<file path="config.mk">
export PLATFORM = ihp-sg13g2
export DESIGN_NAME = pe_array_sequencer
export DESIGN_NICKNAME = d
export VERILOG_FILES = /design/src/rtl/pe_array_sequencer.sv
export SDC_FILE = /design/constraint.sdc
export NUM_CORES = 1
export LEC_CHECK = 0
export ABC_AREA = 1
export BUFFER_PORTS_ARGS = -buffer_cell sg13g2_buf_2
export CORE_ASPECT_RATIO = 0.6
export CORE_MARGIN = 25
export CORE_UTILIZATION = 55
export DETAILED_ROUTE_END_ITERATION = 8
export PLACE_DENSITY = 0.87
export SKIP_CTS_REPAIR_TIMING = 1
export SLEW_MARGIN = 30
export SYNTH_ARGS = -nofsm -noshare
export SYNTH_HDL_FRONTEND = slang
export SYNTH_SLANG_ARGS = --single-unit
</file>
<file path="constraint.sdc">
create_clock -name clk_in -period 2.08 [get_ports clk_in]
set_clock_uncertainty 0.15 [all_clocks]
set_input_delay 0.416 -clock clk_in [delete_from_list [all_inputs] [get_ports clk_in]]
set_output_delay 0.416 -clock clk_in [all_outputs]
set_load 0.05 [all_outputs]
</file>
<file path="src/rtl/pe_array_sequencer.sv">
// pe_array_sequencer: drives a 4x4 systolic PE array -- serial weight load, skewed
// activation/psum launch, and deskewed capture of the row psum outputs.
module pe_array_sequencer #(
    parameter int ACT_W    = 9,
    parameter int PSUM_W   = 13,
    parameter int PSUM_LAT = 1
) (
    input  logic                clk_in,
    input  logic                rst_in,
    input  logic                wgt_valid_in,
    output logic                wgt_ready_out,
    input  logic [ACT_W-1:0]    wgt_data_in,
    input  logic                act_valid_in,
    output logic                act_ready_out,
    input  logic [4*ACT_W-1:0]  act_vec_in,
    input  logic [4*PSUM_W-1:0] psum_init_in,
    output logic                res_valid_out,
    input  logic                res_ready_in,
    output logic [4*PSUM_W-1:0] res_vec_out,
    output logic                load_weight_out,
    output logic [ACT_W-1:0]    weight_out,
    output logic [ACT_W-1:0]    activation_column_0_out,
    output logic [ACT_W-1:0]    activation_column_1_out,
    output logic [ACT_W-1:0]    activation_column_2_out,
    output logic [ACT_W-1:0]    activation_column_3_out,
    output logic [PSUM_W-1:0]   psum_row_0_out,
    output logic [PSUM_W-1:0]   psum_row_1_out,
    output logic [PSUM_W-1:0]   psum_row_2_out,
    output logic [PSUM_W-1:0]   psum_row_3_out,
    input  logic [PSUM_W-1:0]   psum_row_0_in,
    input  logic [PSUM_W-1:0]   psum_row_1_in,
    input  logic [PSUM_W-1:0]   psum_row_2_in,
    input  logic [PSUM_W-1:0]   psum_row_3_in
);
    localparam int TW = $clog2(PSUM_LAT + 10);
    localparam logic [TW-1:0] T_END = TW'(8 + PSUM_LAT);
    localparam int HOLD = 7 + PSUM_LAT;

    typedef enum logic [1:0] {IDLE, LOADW, FEED, OUT} state_t;

    state_t             state, state_nx;
    logic               weights_loaded, act_rdy_q, wgt_fire, act_fire;
    logic [3:0]         wcnt;
    logic [TW-1:0]      t, nt;
    logic [ACT_W-1:0]   act [4];
    logic [ACT_W-1:0]   act_src [4];
    logic [ACT_W-1:0]   col [4];
    logic [PSUM_W-1:0]  init [4];
    logic [PSUM_W-1:0]  init_src [4];
    logic [PSUM_W-1:0]  prow [4];
    logic [PSUM_W-1:0]  pin [4];

    assign pin[0] = psum_row_0_in;
    assign pin[1] = psum_row_1_in;
    assign pin[2] = psum_row_2_in;
    assign pin[3] = psum_row_3_in;
    assign activation_column_0_out = col[0];
    assign activation_column_1_out = col[1];
    assign activation_column_2_out = col[2];
    assign activation_column_3_out = col[3];
    assign psum_row_0_out = prow[0];
    assign psum_row_1_out = prow[1];
    assign psum_row_2_out = prow[2];
    assign psum_row_3_out = prow[3];

    // A same-cycle weight beat must win, so the registered ready is masked by wgt_valid_in
    assign act_ready_out = act_rdy_q & ~wgt_valid_in;
    assign wgt_fire      = wgt_valid_in & wgt_ready_out;
    assign act_fire      = act_valid_in & act_ready_out;
    assign nt            = (state == FEED) ? t + 1'b1 : '0;

    always_comb begin
        for (int i = 0; i < 4; i++) begin
            act_src[i]  = act_fire ? act_vec_in[i*ACT_W +: ACT_W] : act[i];
            init_src[i] = act_fire ? psum_init_in[i*PSUM_W +: PSUM_W] : init[i];
        end
    end

    always_comb begin
        state_nx = state;
        case (state)
            IDLE:    state_nx = wgt_fire ? LOADW : act_fire ? FEED : IDLE;
            LOADW:   state_nx = (wgt_fire && wcnt == 4'd15) ? IDLE : LOADW;
            FEED:    state_nx = (t == T_END) ? OUT : FEED;
            OUT:     state_nx = res_ready_in ? IDLE : OUT;
            default: state_nx = IDLE;
        endcase
    end

    // Outputs are computed from the next state/time so they are valid in the cycle they describe
    always_ff @(posedge clk_in or negedge rst_in) begin
        if (!rst_in) begin
            state           <= IDLE;
            weights_loaded  <= 1'b0;
            wcnt            <= '0;
            t               <= '0;
            act_rdy_q       <= 1'b0;
            wgt_ready_out   <= 1'b0;
            res_valid_out   <= 1'b0;
            load_weight_out <= 1'b0;
            weight_out      <= '0;
            res_vec_out     <= '0;
            for (int i = 0; i < 4; i++) begin
                act[i]  <= '0;
                init[i] <= '0;
                col[i]  <= '0;
                prow[i] <= '0;
            end
        end else begin
            state           <= state_nx;
            t               <= nt;
            wgt_ready_out   <= state_nx == IDLE || state_nx == LOADW;
            act_rdy_q       <= state_nx == IDLE && (wgt_fire ? wcnt == 4'd15 : weights_loaded);
            res_valid_out   <= state_nx == OUT;
            load_weight_out <= wgt_fire;
            if (wgt_fire) begin
                weight_out     <= wgt_data_in;
                wcnt           <= wcnt + 4'd1;
                weights_loaded <= wcnt == 4'd15;
            end
            for (int i = 0; i < 4; i++) begin
                act[i]  <= act_src[i];
                init[i] <= init_src[i];
                col[i]  <= (state_nx == FEED && nt >= TW'(i) && nt <= TW'(HOLD)) ? act_src[i] : '0;
                prow[i] <= (state_nx == FEED && nt >= TW'(4 + i) && nt <= TW'(HOLD)) ? init_src[i] : '0;
                if (state == FEED && t == TW'(4 + i + PSUM_LAT))
                    res_vec_out[i*PSUM_W +: PSUM_W] <= pin[i];
            end
        end
    end
endmodule

</file>
=== After elaboration in Yosys (flattened, before gate mapping) ===
Index checks and enable logic that the tools add are counted.

* Word-level logic and storage cells: 103
* Bits in registers: 252
* Input bits: 154

* Bitwise gates (word level): 4
* Mux-type cells: 24
* Equality and inequality tests: 12
* Magnitude comparators: 8
* Reductions and logical operators: 24
* Add/subtract/negate cells: 2

{| class="wikitable"
|+ Operators with widths
! cell !! count
|-
| 13-bit 2-to-1 mux || 8
|-
| 9-bit 2-to-1 mux || 8
|-
| 1-bit logical AND || 21
|-
| 4-bit by 3-bit >= comparator with 1-bit output (second input constant) || 4
|-
| 4-bit by 3-bit == test with 1-bit output (second input constant) || 3
|-
| 4-bit == test (second input constant) || 3
|-
| 4-bit by 1-bit adder with 4-bit output (second input constant) || 2
|-
| 2-bit == test (second input constant) || 4
|-
| 4-bit by 2-bit >= comparator with 1-bit output (second input constant) || 2
|-
| 2-bit one-hot mux with 4 select lines || 1
|-
| 2-bit 2-to-1 mux || 3
|-
| 2-bit by 1-bit == test with 1-bit output (second input constant) || 2
|-
| 4-bit by 1-bit >= comparator with 1-bit output (second input constant) || 1
|-
| 4-bit less-or-equal comparator (second input constant) || 1
|-
| 2-bit zero test || 2
|-
| 4-bit 2-to-1 mux || 1
|-
| 1-bit bitwise AND || 3
|-
| 1-bit 2-to-1 mux || 3
|-
| 1-bit logical OR || 1
|-
| 1-bit NOT || 1
|}

=== Longest topological paths before layout ===
Gate-level depths: netlist (run 1).

* Depth in word-level cells: 10
* Gate-level depth with buffers: 11
* Depth with buffers taken out: 9

=== Least setup slack after synthesis (run 1) ===
No wires, ideal clock.

* Kind: input port to flip-flop
* From: input port wgt_valid_in
* To: register prow, in the netlist psum_row_3_out[10]
* Arrival time: 1,255 ps
* Slack: 550 ps
* Library setup time: 125 ps
* Data required time: 1,805 ps
* Cell stages on the path: 10
* Cells stage by stage: nor2b_2 nand2_1 buf_4 nand2_2 nand2_2 nor2_2 nand2_1 buf_4 buf_8 nor3_2

* Longest elaborated chain between the ends: 10

{| class="wikitable"
|+ Ends and longest elaborated chain
! element !! RTL line !! RTL
|-
| from (decl) || 10 || <nowiki>input logic wgt_valid_in,</nowiki>
|-
| 1-bit NOT || 67 || <nowiki>assign act_ready_out = act_rdy_q & ~wgt_valid_in;</nowiki>
|-
| 1-bit bitwise AND || 67 ||
|-
| 1-bit bitwise AND || 69 || <nowiki>assign act_fire = act_valid_in & act_ready_out;</nowiki>
|-
| 2-bit 2-to-1 mux (2 in series) || 82 || <nowiki>IDLE: state_nx = wgt_fire ? LOADW : act_fire ? FEED : IDLE;</nowiki>
|-
| 2-bit one-hot mux with 4 select lines || 81 || <nowiki>case (state)</nowiki>
|-
| 2-bit == test || 125 || <nowiki>prow[i] <= (state_nx == FEED && nt >= TW'(4 + i) && nt <= TW'(HOLD)) ? init_src[i] : '0;</nowiki>
|-
| 1-bit logical AND (2 in series) || 125 ||
|-
| 13-bit 2-to-1 mux * || 125 ||
|-
| to (signal, indexed assignment) || 125 ||
|-
| to (decl) || 50 || <nowiki>logic [PSUM_W-1:0] prow [4];</nowiki>
|}

Mark *: on every way between the ends. The rest lies on a longest branch, timed or not.
A chain may end at the register's enable or synchronous reset.

=== Final worst setup path (run 1) ===
* From: register state[0]
* To: register prow, in the netlist psum_row_3_out[4]

* Longest elaborated chain between the ends: 6

{| class="wikitable"
|+ Ends and longest elaborated chain
! element !! RTL line !! RTL
|-
| from (decl) || 41 || <nowiki>state_t state, state_nx;</nowiki>
|-
| from (signal assigned) || 110 || <nowiki>state <= state_nx;</nowiki>
|-
| 2-bit == test (tied with other cells) || 70, 81 ||
|-
| 4-bit 2-to-1 mux / 2-bit one-hot mux with 4 select lines (equally long branches) || 70, 81 ||
|-
| 4-bit by 3-bit >= comparator with 1-bit output / 2-bit == test (equally long branches) || 125 ||
|-
| 1-bit logical AND || 125 ||
|-
| 1-bit logical AND * || 125 ||
|-
| 13-bit 2-to-1 mux * || 125 ||
|}

Marked as above.

==> metrics.cfg, run 1 <==
[clocking]
path_clk_slew_ns = 0.02
clk_latency_ns = 0.28
root_buffer = buf_8
cts_htree_levels = 3
clock-sinks = 252
clockBufferDepth = 3
cts_buffers = 41
cts_tree = built

[floorplanning]
pin_count = 307
taps = 0
fp.dieH_um = 187
start_util_pct = 57.3
core_mm2 = 0.0302
rows = 35
die_w_um = 279
die-area_mm2 = 0.0522

[logic_synthesis]
synthCells = 734
ys_seq_elements = 252
synth_cell_type_count = 27
syn_avg_cell_area_um2 = 23.5
ys.flop_type = dfrbpq_1
ys_seq_area_share_pct = 71.5
yosys-top-cells-area = dfrbpq_1 (71%), mux2_1 (8.3%), o21ai_1 (3.7%)
synth_most_common_cell = dfrbpq_1
synthTopCellsByCount = dfrbpq_1 (252), inv_1 (84), mux2_1 (79), o21ai_1 (71), nand2b_1 (44)
synth_top_area_share_pct = 71.5
netlist_area_mm2 = 0.0173
yosys.area.top_type = dfrbpq_1
yosysWarnings = 1
synth_nets = 888

[detailed_routing]
viasPerCell = 5.50
drc = 0
ant_nets = 0
vias = 6315
routed_wl_um = 37800
dr.pass1.iters = 4
drt_iter0_drc = 308
wl_per_cell_um = 32.9

[place]
gp_congestion = 0.603
dp.cells = 1107
io_buffers = 306
hpwl_um = 29900

[timing]
grt_setup_unrepaired = no
max_slew_margin_pct = 90.0
slew_viol_final = 0
fin_crit_sh_pct = 76.4
period_minus_slack_ns = 1.59
finalHoldViolCount = 0
drv_fanout = 0
worst_slew_pin_slew_ns = 0.250
setup_tns_ns = 0
setup-violations-final = 0
fmax_ghz = 0.629

[power]
leakagePower_nw = 691
p_comb_share_pct = 4.7
power.share.clock_pct = 34.7
p_sw_share_pct = 15.0
internal_power_mw = 9.54
vdd_drop_max_mv = 15.0
switchingPower_mw = 1.68
seqPwrFrac_pct = 60.6
total_power_mw = 11.2
p_per_area_mw_per_mm2 = 509

[cells_and_area]
synthToLayoutAreaGrowth_pct = 27.6
post-route-util_pct = 73.1
fin_cells = 1149
n_antenna_cell = 0
nNetsFinal = 1304
drive_gt1_share_pct = 33.3

[grt]
grt_pass1_vias = 6908
overflow = 0
grt_util_all_layers_pct = 9.25
grt_pass1_wl_um = 55100
antenna_found_initial = 0
grt_max_degree = 9

[setup_path]
criticalPathCategory = reg -> reg
worstPathArrival_ns = 1.58
cp_cell_sequence = inv_8 > nand2_2 > inv_2 > nand2_2 > nand2_1 > nand2_2 > nand2_1 > nand2_1 > buf_1 > nor3_1
ff2ff_path_depth = 10
crit_required_ns = 2.07
worst-path-max-fanout = 8
start_kind = register
endpoint_kind = register
cp_slowest_cell = dfrbpq_1
max_stage_delay_ns = 0.22

[status]
status = complete, no violations

[min_path]
worst_hold_path_type = reg -> reg
hold-path-cell-count = 1

[flow_run]
drv_cap = 0

-- state kept, by name (all words and copies together) (netlist names), 13 cells and up --
name            flops
init               52
res_vec_out        52
act                36
psum_row_0_out     13
psum_row_1_out     13
psum_row_2_out     13
psum_row_3_out     13
-- worst max-delay path, delay by kind of cell, from the launching register on --
kind                   cells  cell delay, ns
and+or+nand+nor            7            0.76
buffers and inverters      3            0.32
DFF                        1            0.22
-- per-stage QoR --
step	hold slack, ns	setup WS [ns]	area (µm²)
4_1_cts	0.127	0.468	22100
3_5_place_dp	0.123	0.239	20400
2_1_floorplan	0.106	0.550	17300
5_1_grt	0.133	0.337	22100
6_report	0.125	0.491	22100
3_3_place_gp	0.118	0.337	20400
-- power by group through the flow --
stage | logic, mW | clock network [mW] | registers [mW]
floorplan | 0.198 | 0 | 6.91
global placement | 0.508 | 0 | 6.84
detailed placement | 0.529 | 0 | 6.85
CTS | 0.533 | 3.92 | 6.80
global route | 0.579 | 4.10 | 6.81
finish | 0.531 | 3.90 | 6.80
-- final timing paths --
check | from | to | slack, ns
min in group asynchronous | rst_in | psum_row_1_out[9] | 0.43
max in group asynchronous | rst_in | res_vec_out[45] | 0.88
hold / removal | wcnt[1] | wcnt[1] | 0.12
hold reg to reg | wcnt[1] | wcnt[1] | 0.12
setup reg to reg | state[0] | psum_row_3_out[4] | 0.49
setup / recovery | state[0] | psum_row_3_out[4] | 0.49
-- per-layer routing --
layer   share of wire (%)  routed length (µm)  track usage [%]  vias up
Metal2                 54               20400             22.5     2869
Metal3                 45               16800             15.1       75
Metal5                  0                   0                0        -
Metal1                  -                   -                -     3371
Metal4                1.3                 483           0.0892        0
-- final cells by class --
class                      instances  area (µm²)
sequential                       252       12300
fill                            1238        8110
multi-input combinational        361        3990
timing repair buffer             406        3530
clock buffer                      41        1660
inverter                          88         504
clock inverter                     1        10.9
-- placed cells by master (no fill, tap or decap), types with 27 or more instances in the layout --
cell / synthesis / layout
nor2b_1: 36 / 36
nand2_1: 42 / 42
nor2_1: 27 / 27
mux2_1: 79 / 79
buf_16: 0 / 32
dfrbpq_1: 252 / 252
inv_1: 84 / 84
buf_2: 14 / 310
nand2b_1: 44 / 44
o21ai_1: 71 / 71
buf_1: 2 / 94
-- cell families (layout without fill, tap and decap cells) --
kind of cell	Yosys count	after routing	synth area share [%]
AOI/OAI and AO/OA	83	83	4.36
DFF	252	252	71.5
and+or+nand+nor	195	195	10.1
buffers and inverters	121	536	5.43
xor gates and xnor gates	4	4	0.336
muxes	79	79	8.30
Power figures use the tool's default switching activity.
==> run 2, diff against run 1 <==
CORE_UTILIZATION = 46   (was 55)
PLACE_DENSITY = 0.77   (was 0.87)
clock period = 1.4 ns   (was 2.08 ns; I/O delays follow)
==> metrics.cfg, run 2 (synthesized netlist as in run 1, its figures left out) <==
[status]
status = complete, no violations

[cells_and_area]
final_cell_mix = buf_2 (330), dfrbpq_1 (250), inv_1 (84)
final_common_cell = buf_2
fin_cells = 1168  ; +1.7%
n_antenna_cell = 0  ; unchanged
post-route-util_pct = 61.6  ; -12 points
drive_gt1_share_pct = 37.8  ; +4.5 points
synthToLayoutAreaGrowth_pct = 31.2
reg_top3 = init x52, res_vec_out x52, act x36
nNetsFinal = 1323  ; +1.5%

[clocking]
path_clk_slew_ns = 0.02  ; about the same
root_buffer = buf_8
clock-sinks = 252  ; unchanged
clockBufferDepth = 3  ; unchanged
cts_tree = built
cts_buffers = 41  ; unchanged
cts_htree_levels = 3  ; unchanged
clk_latency_ns = 0.28  ; about the same

[power]
p_per_area_mw_per_mm2 = 737  ; +45%
vdd_drop_max_mv = 19.9  ; +32%
leakagePower_nw = 1080  ; +56%

[setup_path]
crit_required_ns = 1.39  ; -0.68 ns
cp_cell_sequence = inv_8 > nand2_2 > buf_1 > nor4_1 > nand2_2 > buf_4 > buf_4 > o21ai_1
ff2ff_path_depth = 8  ; -2
criticalPathCategory = reg -> reg
cp_slowest_cell = dfrbpq_2
max_stage_delay_ns = 0.21  ; about the same
worstPathArrival_ns = 1.29  ; -0.29 ns
endpoint_kind = register
worst-path-max-fanout = 8  ; unchanged
start_kind = register

[detailed_routing]
drt_iter0_drc = 219  ; -29%
viasPerCell = 5.35  ; -2.7%
ant_nets = 0  ; unchanged
vias = 6249  ; -1.0%
routed_wl_um = 36800  ; -2.7%
wl_per_cell_um = 31.5  ; -4.3%
wl_metal3_um = 17100  ; +1.4%
drc = 0  ; unchanged
drt-metal2-wl_um = 19500  ; -4.5%
dr.pass1.iters = 4  ; unchanged
wl_metal4_um = 159  ; -67%

[timing]
setup-violations-final = 0  ; unchanged
fmax_ghz = 0.769  ; +22%
period_minus_slack_ns = 1.30  ; -0.289 ns
max_slew_margin_pct = 90.8  ; +0.81 points
fin_crit_sh_pct = 92.9  ; +16 points
drv_fanout = 0  ; unchanged
finalHoldViolCount = 0  ; unchanged
worst_slew_pin_slew_ns = 0.230  ; -0.0204 ns
slew_viol_final = 0  ; unchanged
setup_tns_ns = 0  ; unchanged

[grt]
grt_pass1_vias = 6921  ; +0.19%
overflow = 0  ; unchanged
grt_util_all_layers_pct = 7.76  ; -1.5 points
grt_max_degree = 9  ; unchanged
grt_pass1_wl_um = 52600  ; -4.4%
antenna_found_initial = 0  ; unchanged

[floorplanning]
start_util_pct = 47.0  ; -10 points
fp.dieH_um = 200  ; +6.9%
taps = 0  ; unchanged
core_mm2 = 0.0368  ; +22%
rows = 39  ; +11%
die_w_um = 300  ; +7.7%
die-area_mm2 = 0.0601  ; +15%
pin_count = 307  ; unchanged

[place]
io_buffers = 306  ; unchanged
dp.cells = 1119  ; +1.1%
hpwl_um = 29800  ; -0.16%
gp_congestion = 0.593  ; -1.7%

[min_path]
hold-path-cell-count = 3  ; +2
worst_hold_path_type = in -> reg

[flow_run]
drv_cap = 0  ; unchanged

run 2: worst max-delay path, delay by kind of cell (launching register included):
kind	cells	cell delay (ns)
AND/OR/NAND/NOR	3	0.35
buffers and inverters	4	0.33
flip-flops	1	0.21
AO/OA/AOI/OAI	1	0.09
run 2: metal layers:
layer / global-route usage, % / vias up / part of all wire [%]
Metal1: - / 3410 / -
Metal2: 18.2 / 2808 / 53
Metal3: 13.3 / 31 / 46
Metal4: 0 / 0 / 0.43
Metal5: 0 / - / 0
run 2: path summary, 6_finish.rpt:
check,from,end,slack (ns)
min reg2reg,wcnt[1],wcnt[1],0.12
max reg2reg,state[0],res_vec_out[4],0.10
min in group asynchronous,rst_in,act[11],0.26
min,psum_row_0_in[1],res_vec_out[1],0.02
max,state[0],res_vec_out[4],0.10
max in group asynchronous,rst_in,act[7],0.54
run 2: power by group:
part / switching [mW] / internal (mW)
clock: 2.00 / 3.79
sequential: 0.0830 / 10.0
combinational: 0.409 / 0.391
run 2: area by class of cell:
type	instances	area (µm²)
Timing Repair Buffer	425	4130
Multi-Input combinational cell	361	4000
Sequential cell	252	12300
Clock buffer	41	1660
Clock inverter	1	10.9
Fill cell	1748	14100
Inverter	88	504
run 2: stage by stage:
stage                     cell area [µm²]  total power, mW  hold slack, ns  worst slack (ns)
after global placement              20900             11.0           0.116            0.0180
final                               22700             16.7          0.0204             0.100
after detailed placement            20900             11.0           0.117            -0.208
after CTS                           22600             16.8        -0.00457           -0.0699
after global routing                22700             17.1        0.000252          -0.00522
after floorplan                     17300             10.6           0.106           0.00571
==> run 3, diff against run 2 <==
ABC_AREA = not set   (was 1)
PLACE_DENSITY = 0.78   (was 0.77)
==> metrics.cfg, run 3 <==
[setup_path]
ff2ff_setup_slack_ns = 0.12  ; +0.02 ns
criticalPathCategory = reg -> reg
worstPathArrival_ns = 1.30  ; about the same
cp_slowest_cell = nor2b_2
endpoint_kind = register
max_stage_delay_ns = 0.21  ; about the same
start_kind = register
cp_cell_sequence = nand2b_1 > nor3_2 > buf_2 > nor2b_2 > buf_8 > and2_1
ff2ff_path_depth = 6  ; -2
crit_required_ns = 1.41  ; +0.02 ns
worst-path-max-fanout = 8  ; unchanged

[power]
power.share.clock_pct = 34.6  ; about the same
p_sw_share_pct = 14.5  ; -0.40 points
p_per_area_mw_per_mm2 = 760  ; +3.2%
p_comb_share_pct = 4.2  ; -0.6 points
total_power_mw = 16.7  ; +0.30%
vdd_drop_max_mv = 7.73  ; -61%
leakagePower_nw = 1010  ; -5.8%
internal_power_mw = 14.3  ; +0.78%
seqPwrFrac_pct = 61.2  ; +0.7 points
switchingPower_mw = 2.43  ; -2.4%

[timing]
period_minus_slack_ns = 1.28  ; -0.0155 ns
slew_viol_final = 0  ; unchanged
fmax_ghz = 0.779  ; +1.2%
fin_ws_ns = 0.116  ; +0.0155 ns
max_slew_margin_pct = 88.6  ; -2.2 points
finalHoldViolCount = 0  ; unchanged
drv_fanout = 0  ; unchanged
fin_crit_sh_pct = 91.7  ; -1.1 points
worst_slew_pin_slew_ns = 0.285  ; +0.0557 ns
setup-violations-final = 0  ; unchanged
grt_setup_unrepaired = no

[status]
status = complete, no violations

[logic_synthesis]
yosys.area.top_type = dfrbpq_1
synth_compound_area_share_pct = 0.664  ; -3.7 points
synth.area.mux_share_pct = 16.2  ; +7.9 points
synthCells = 574  ; -22%
netlist_area_mm2 = 0.0167  ; -3.6%
synthTopCellsByCount = dfrbpq_1 (252), mux2_1 (149), and2_1 (67), nor2b_1 (24), buf_1 (13)
yosys-top-cells-area = dfrbpq_1 (74%), mux2_1 (16%), and2_1 (3.7%)
synth_nets = 728  ; -18%
yosys.area_share.simple_pct = 6.71  ; -3.4 points
syn_avg_cell_area_um2 = 29.0  ; +23%
synth_most_common_cell = dfrbpq_1
synth-xor-area-share_pct = 0.523  ; +0.19 points
ys_seq_area_share_pct = 74.1  ; +2.7 points
ys.flop_type = dfrbpq_1
synth_comb_area_leader = multiplexers
synth_top_area_share_pct = 74.1  ; +2.7 points
yosysWarnings = 1  ; unchanged
synth_cell_type_count = 25  ; -7.4%
ys_seq_elements = 252  ; unchanged

[place]
pre_cts_ws_ns = 0.0343  ; +0.242 ns
gp_congestion = 0.614  ; +3.5%
hpwl_um = 28800  ; -3.5%
postPlaceCellArea_mm2 = 0.0203  ; -3.1%
io_buffers = 306  ; unchanged

[cells_and_area]
reg_top3 = init x52, res_vec_out x52, act x36
nNetsFinal = 1155  ; -13%
post-route-util_pct = 62.7  ; +1.1 points
finish.instance_area_mm2 = 0.0220  ; -2.8%
final_cell_mix = buf_2 (336), dfrbpq_1 (252), mux2_1 (149)
final_common_cell = buf_2
n_antenna_cell = 0  ; unchanged
drive_gt1_share_pct = 41.0  ; +3.2 points
synthToLayoutAreaGrowth_pct = 32.3
n_fill_cell = 1599  ; -8.5%

[floorplanning]
die-area_mm2 = 0.0584  ; -2.9%
start_util_pct = 47.4  ; +0.41 points
core_mm2 = 0.0352  ; -4.4%
pin_count = 307  ; unchanged
die_w_um = 296  ; -1.5%
taps = 0  ; unchanged
rows = 38  ; -2.6%
fp.dieH_um = 197  ; -1.4%

[detailed_routing]
dr.pass1.iters = 4  ; unchanged
routed_wl_um = 35800  ; -2.5%
ant_nets = 0  ; unchanged
wl_metal4_um = 61  ; -62%
viasPerCell = 5.58  ; +4.4%
wl_metal3_um = 16600  ; -2.8%
vias = 5584  ; -11%
drt-metal2-wl_um = 19200  ; -1.7%
drc = 0  ; unchanged
wl_per_cell_um = 35.8  ; +14%
drt_iter0_drc = 224  ; +2.3%

[clocking]
clock-sinks = 252  ; unchanged
cts_htree_levels = 3  ; unchanged
path_clk_slew_ns = 0.02  ; about the same
clockBufferDepth = 3  ; unchanged
clk_latency_ns = 0.28  ; about the same
cts_buffers = 41  ; unchanged
root_buffer = buf_8
cts_tree = built

[min_path]
worst_hold_path_type = in -> reg
hold-path-cell-count = 2  ; -1

[grt]
overflow = 0  ; unchanged
grt_pass1_wl_um = 51700  ; -1.8%
antenna_found_initial = 0  ; unchanged
grt_pass1_vias = 6440  ; -6.9%
grt_max_degree = 9  ; unchanged
grt_util_all_layers_pct = 7.81  ; +0.046 points

[flow_run]
drv_cap = 0  ; unchanged

[run 3: changes by cell type in the layout (fill, tap and decap cells not counted), sizes merged, moves of 22 or more]
cell / previous run / this run
mux2: 79 / 149
nand2: 53 / 7
o21ai: 71 / 4
and2: 9 / 67
nor2: 28 / 6
inv: 89 / 11
nand2b: 45 / 4
[run 3: path summary, 6_finish.rpt]
path	to	startpoint
max in group asynchronous	psum_row_1_out[3]	rst_in
setup reg to reg	psum_row_2_out[2]	state[0]
min in group asynchronous	act[0]	rst_in
setup / recovery	psum_row_2_out[2]	state[0]
hold / removal	res_vec_out[34]	psum_row_2_in[8]
hold reg to reg	wcnt[3]	wcnt[3]
[run 3: final cells by class]
type | instances | area (µm²) | share of cell area [%]
clock buffers | 41 | 1660 | 7.55
clock inverters | 1 | 10.9 | 0.0494
inverters | 10 | 54.4 | 0.247
multi-input cells | 288 | 4030 | 18.3
flip-flops and latches | 252 | 12300 | 56.0
repair buffers | 408 | 3930 | 17.8
[run 3: cell families (layout without fill, tap and decap cells)]
logic type,after synthesis,count (layout)
DFF,252,252
muxes,149,149
and+or+nand+nor,121,121
buffers and inverters,34,460
AOI/OAI and AO/OA,12,12
xor gates and xnor gates,6,6
[run 3: layer usage]
layer | GRT usage [%] | part of all wire, %
Metal5 | 0 | 0
Metal2 | 18.3 | 54
Metal3 | 13.4 | 46
Metal4 | 0 | 0.17
[run 3: critical path, delay by kind of cell, from the launching register on]
kind                   cells  cell delay, ns
AND/OR/NAND/NOR            4            0.55
flip-flops                 1            0.20
buffers and inverters      2            0.29
[run 3: power groups by stage]
stage	Combinational [mW]	Clock (mW)	Sequential (mW)
6_report	0.700	5.79	10.3
5_1_grt	0.757	6.10	10.3
4_1_cts	0.702	5.85	10.3
3_5_place_dp	0.698	0	10.3
3_3_place_gp	0.677	0	10.3
2_1_floorplan	0.236	0	10.4
[run 3: metrics by stage]
step | hold slack (ns) | setup TNS, ns | cells
2_1_floorplan | 0.110 | 0 | 574
5_1_grt | 0.0000850 | 0 | 1000
3_3_place_gp | 0.126 | 0 | 949
6_report | 0.0331 | 0 | 1000
3_5_place_dp | 0.127 | 0 | 950
4_1_cts | 0.00598 | -0.0421 | 992
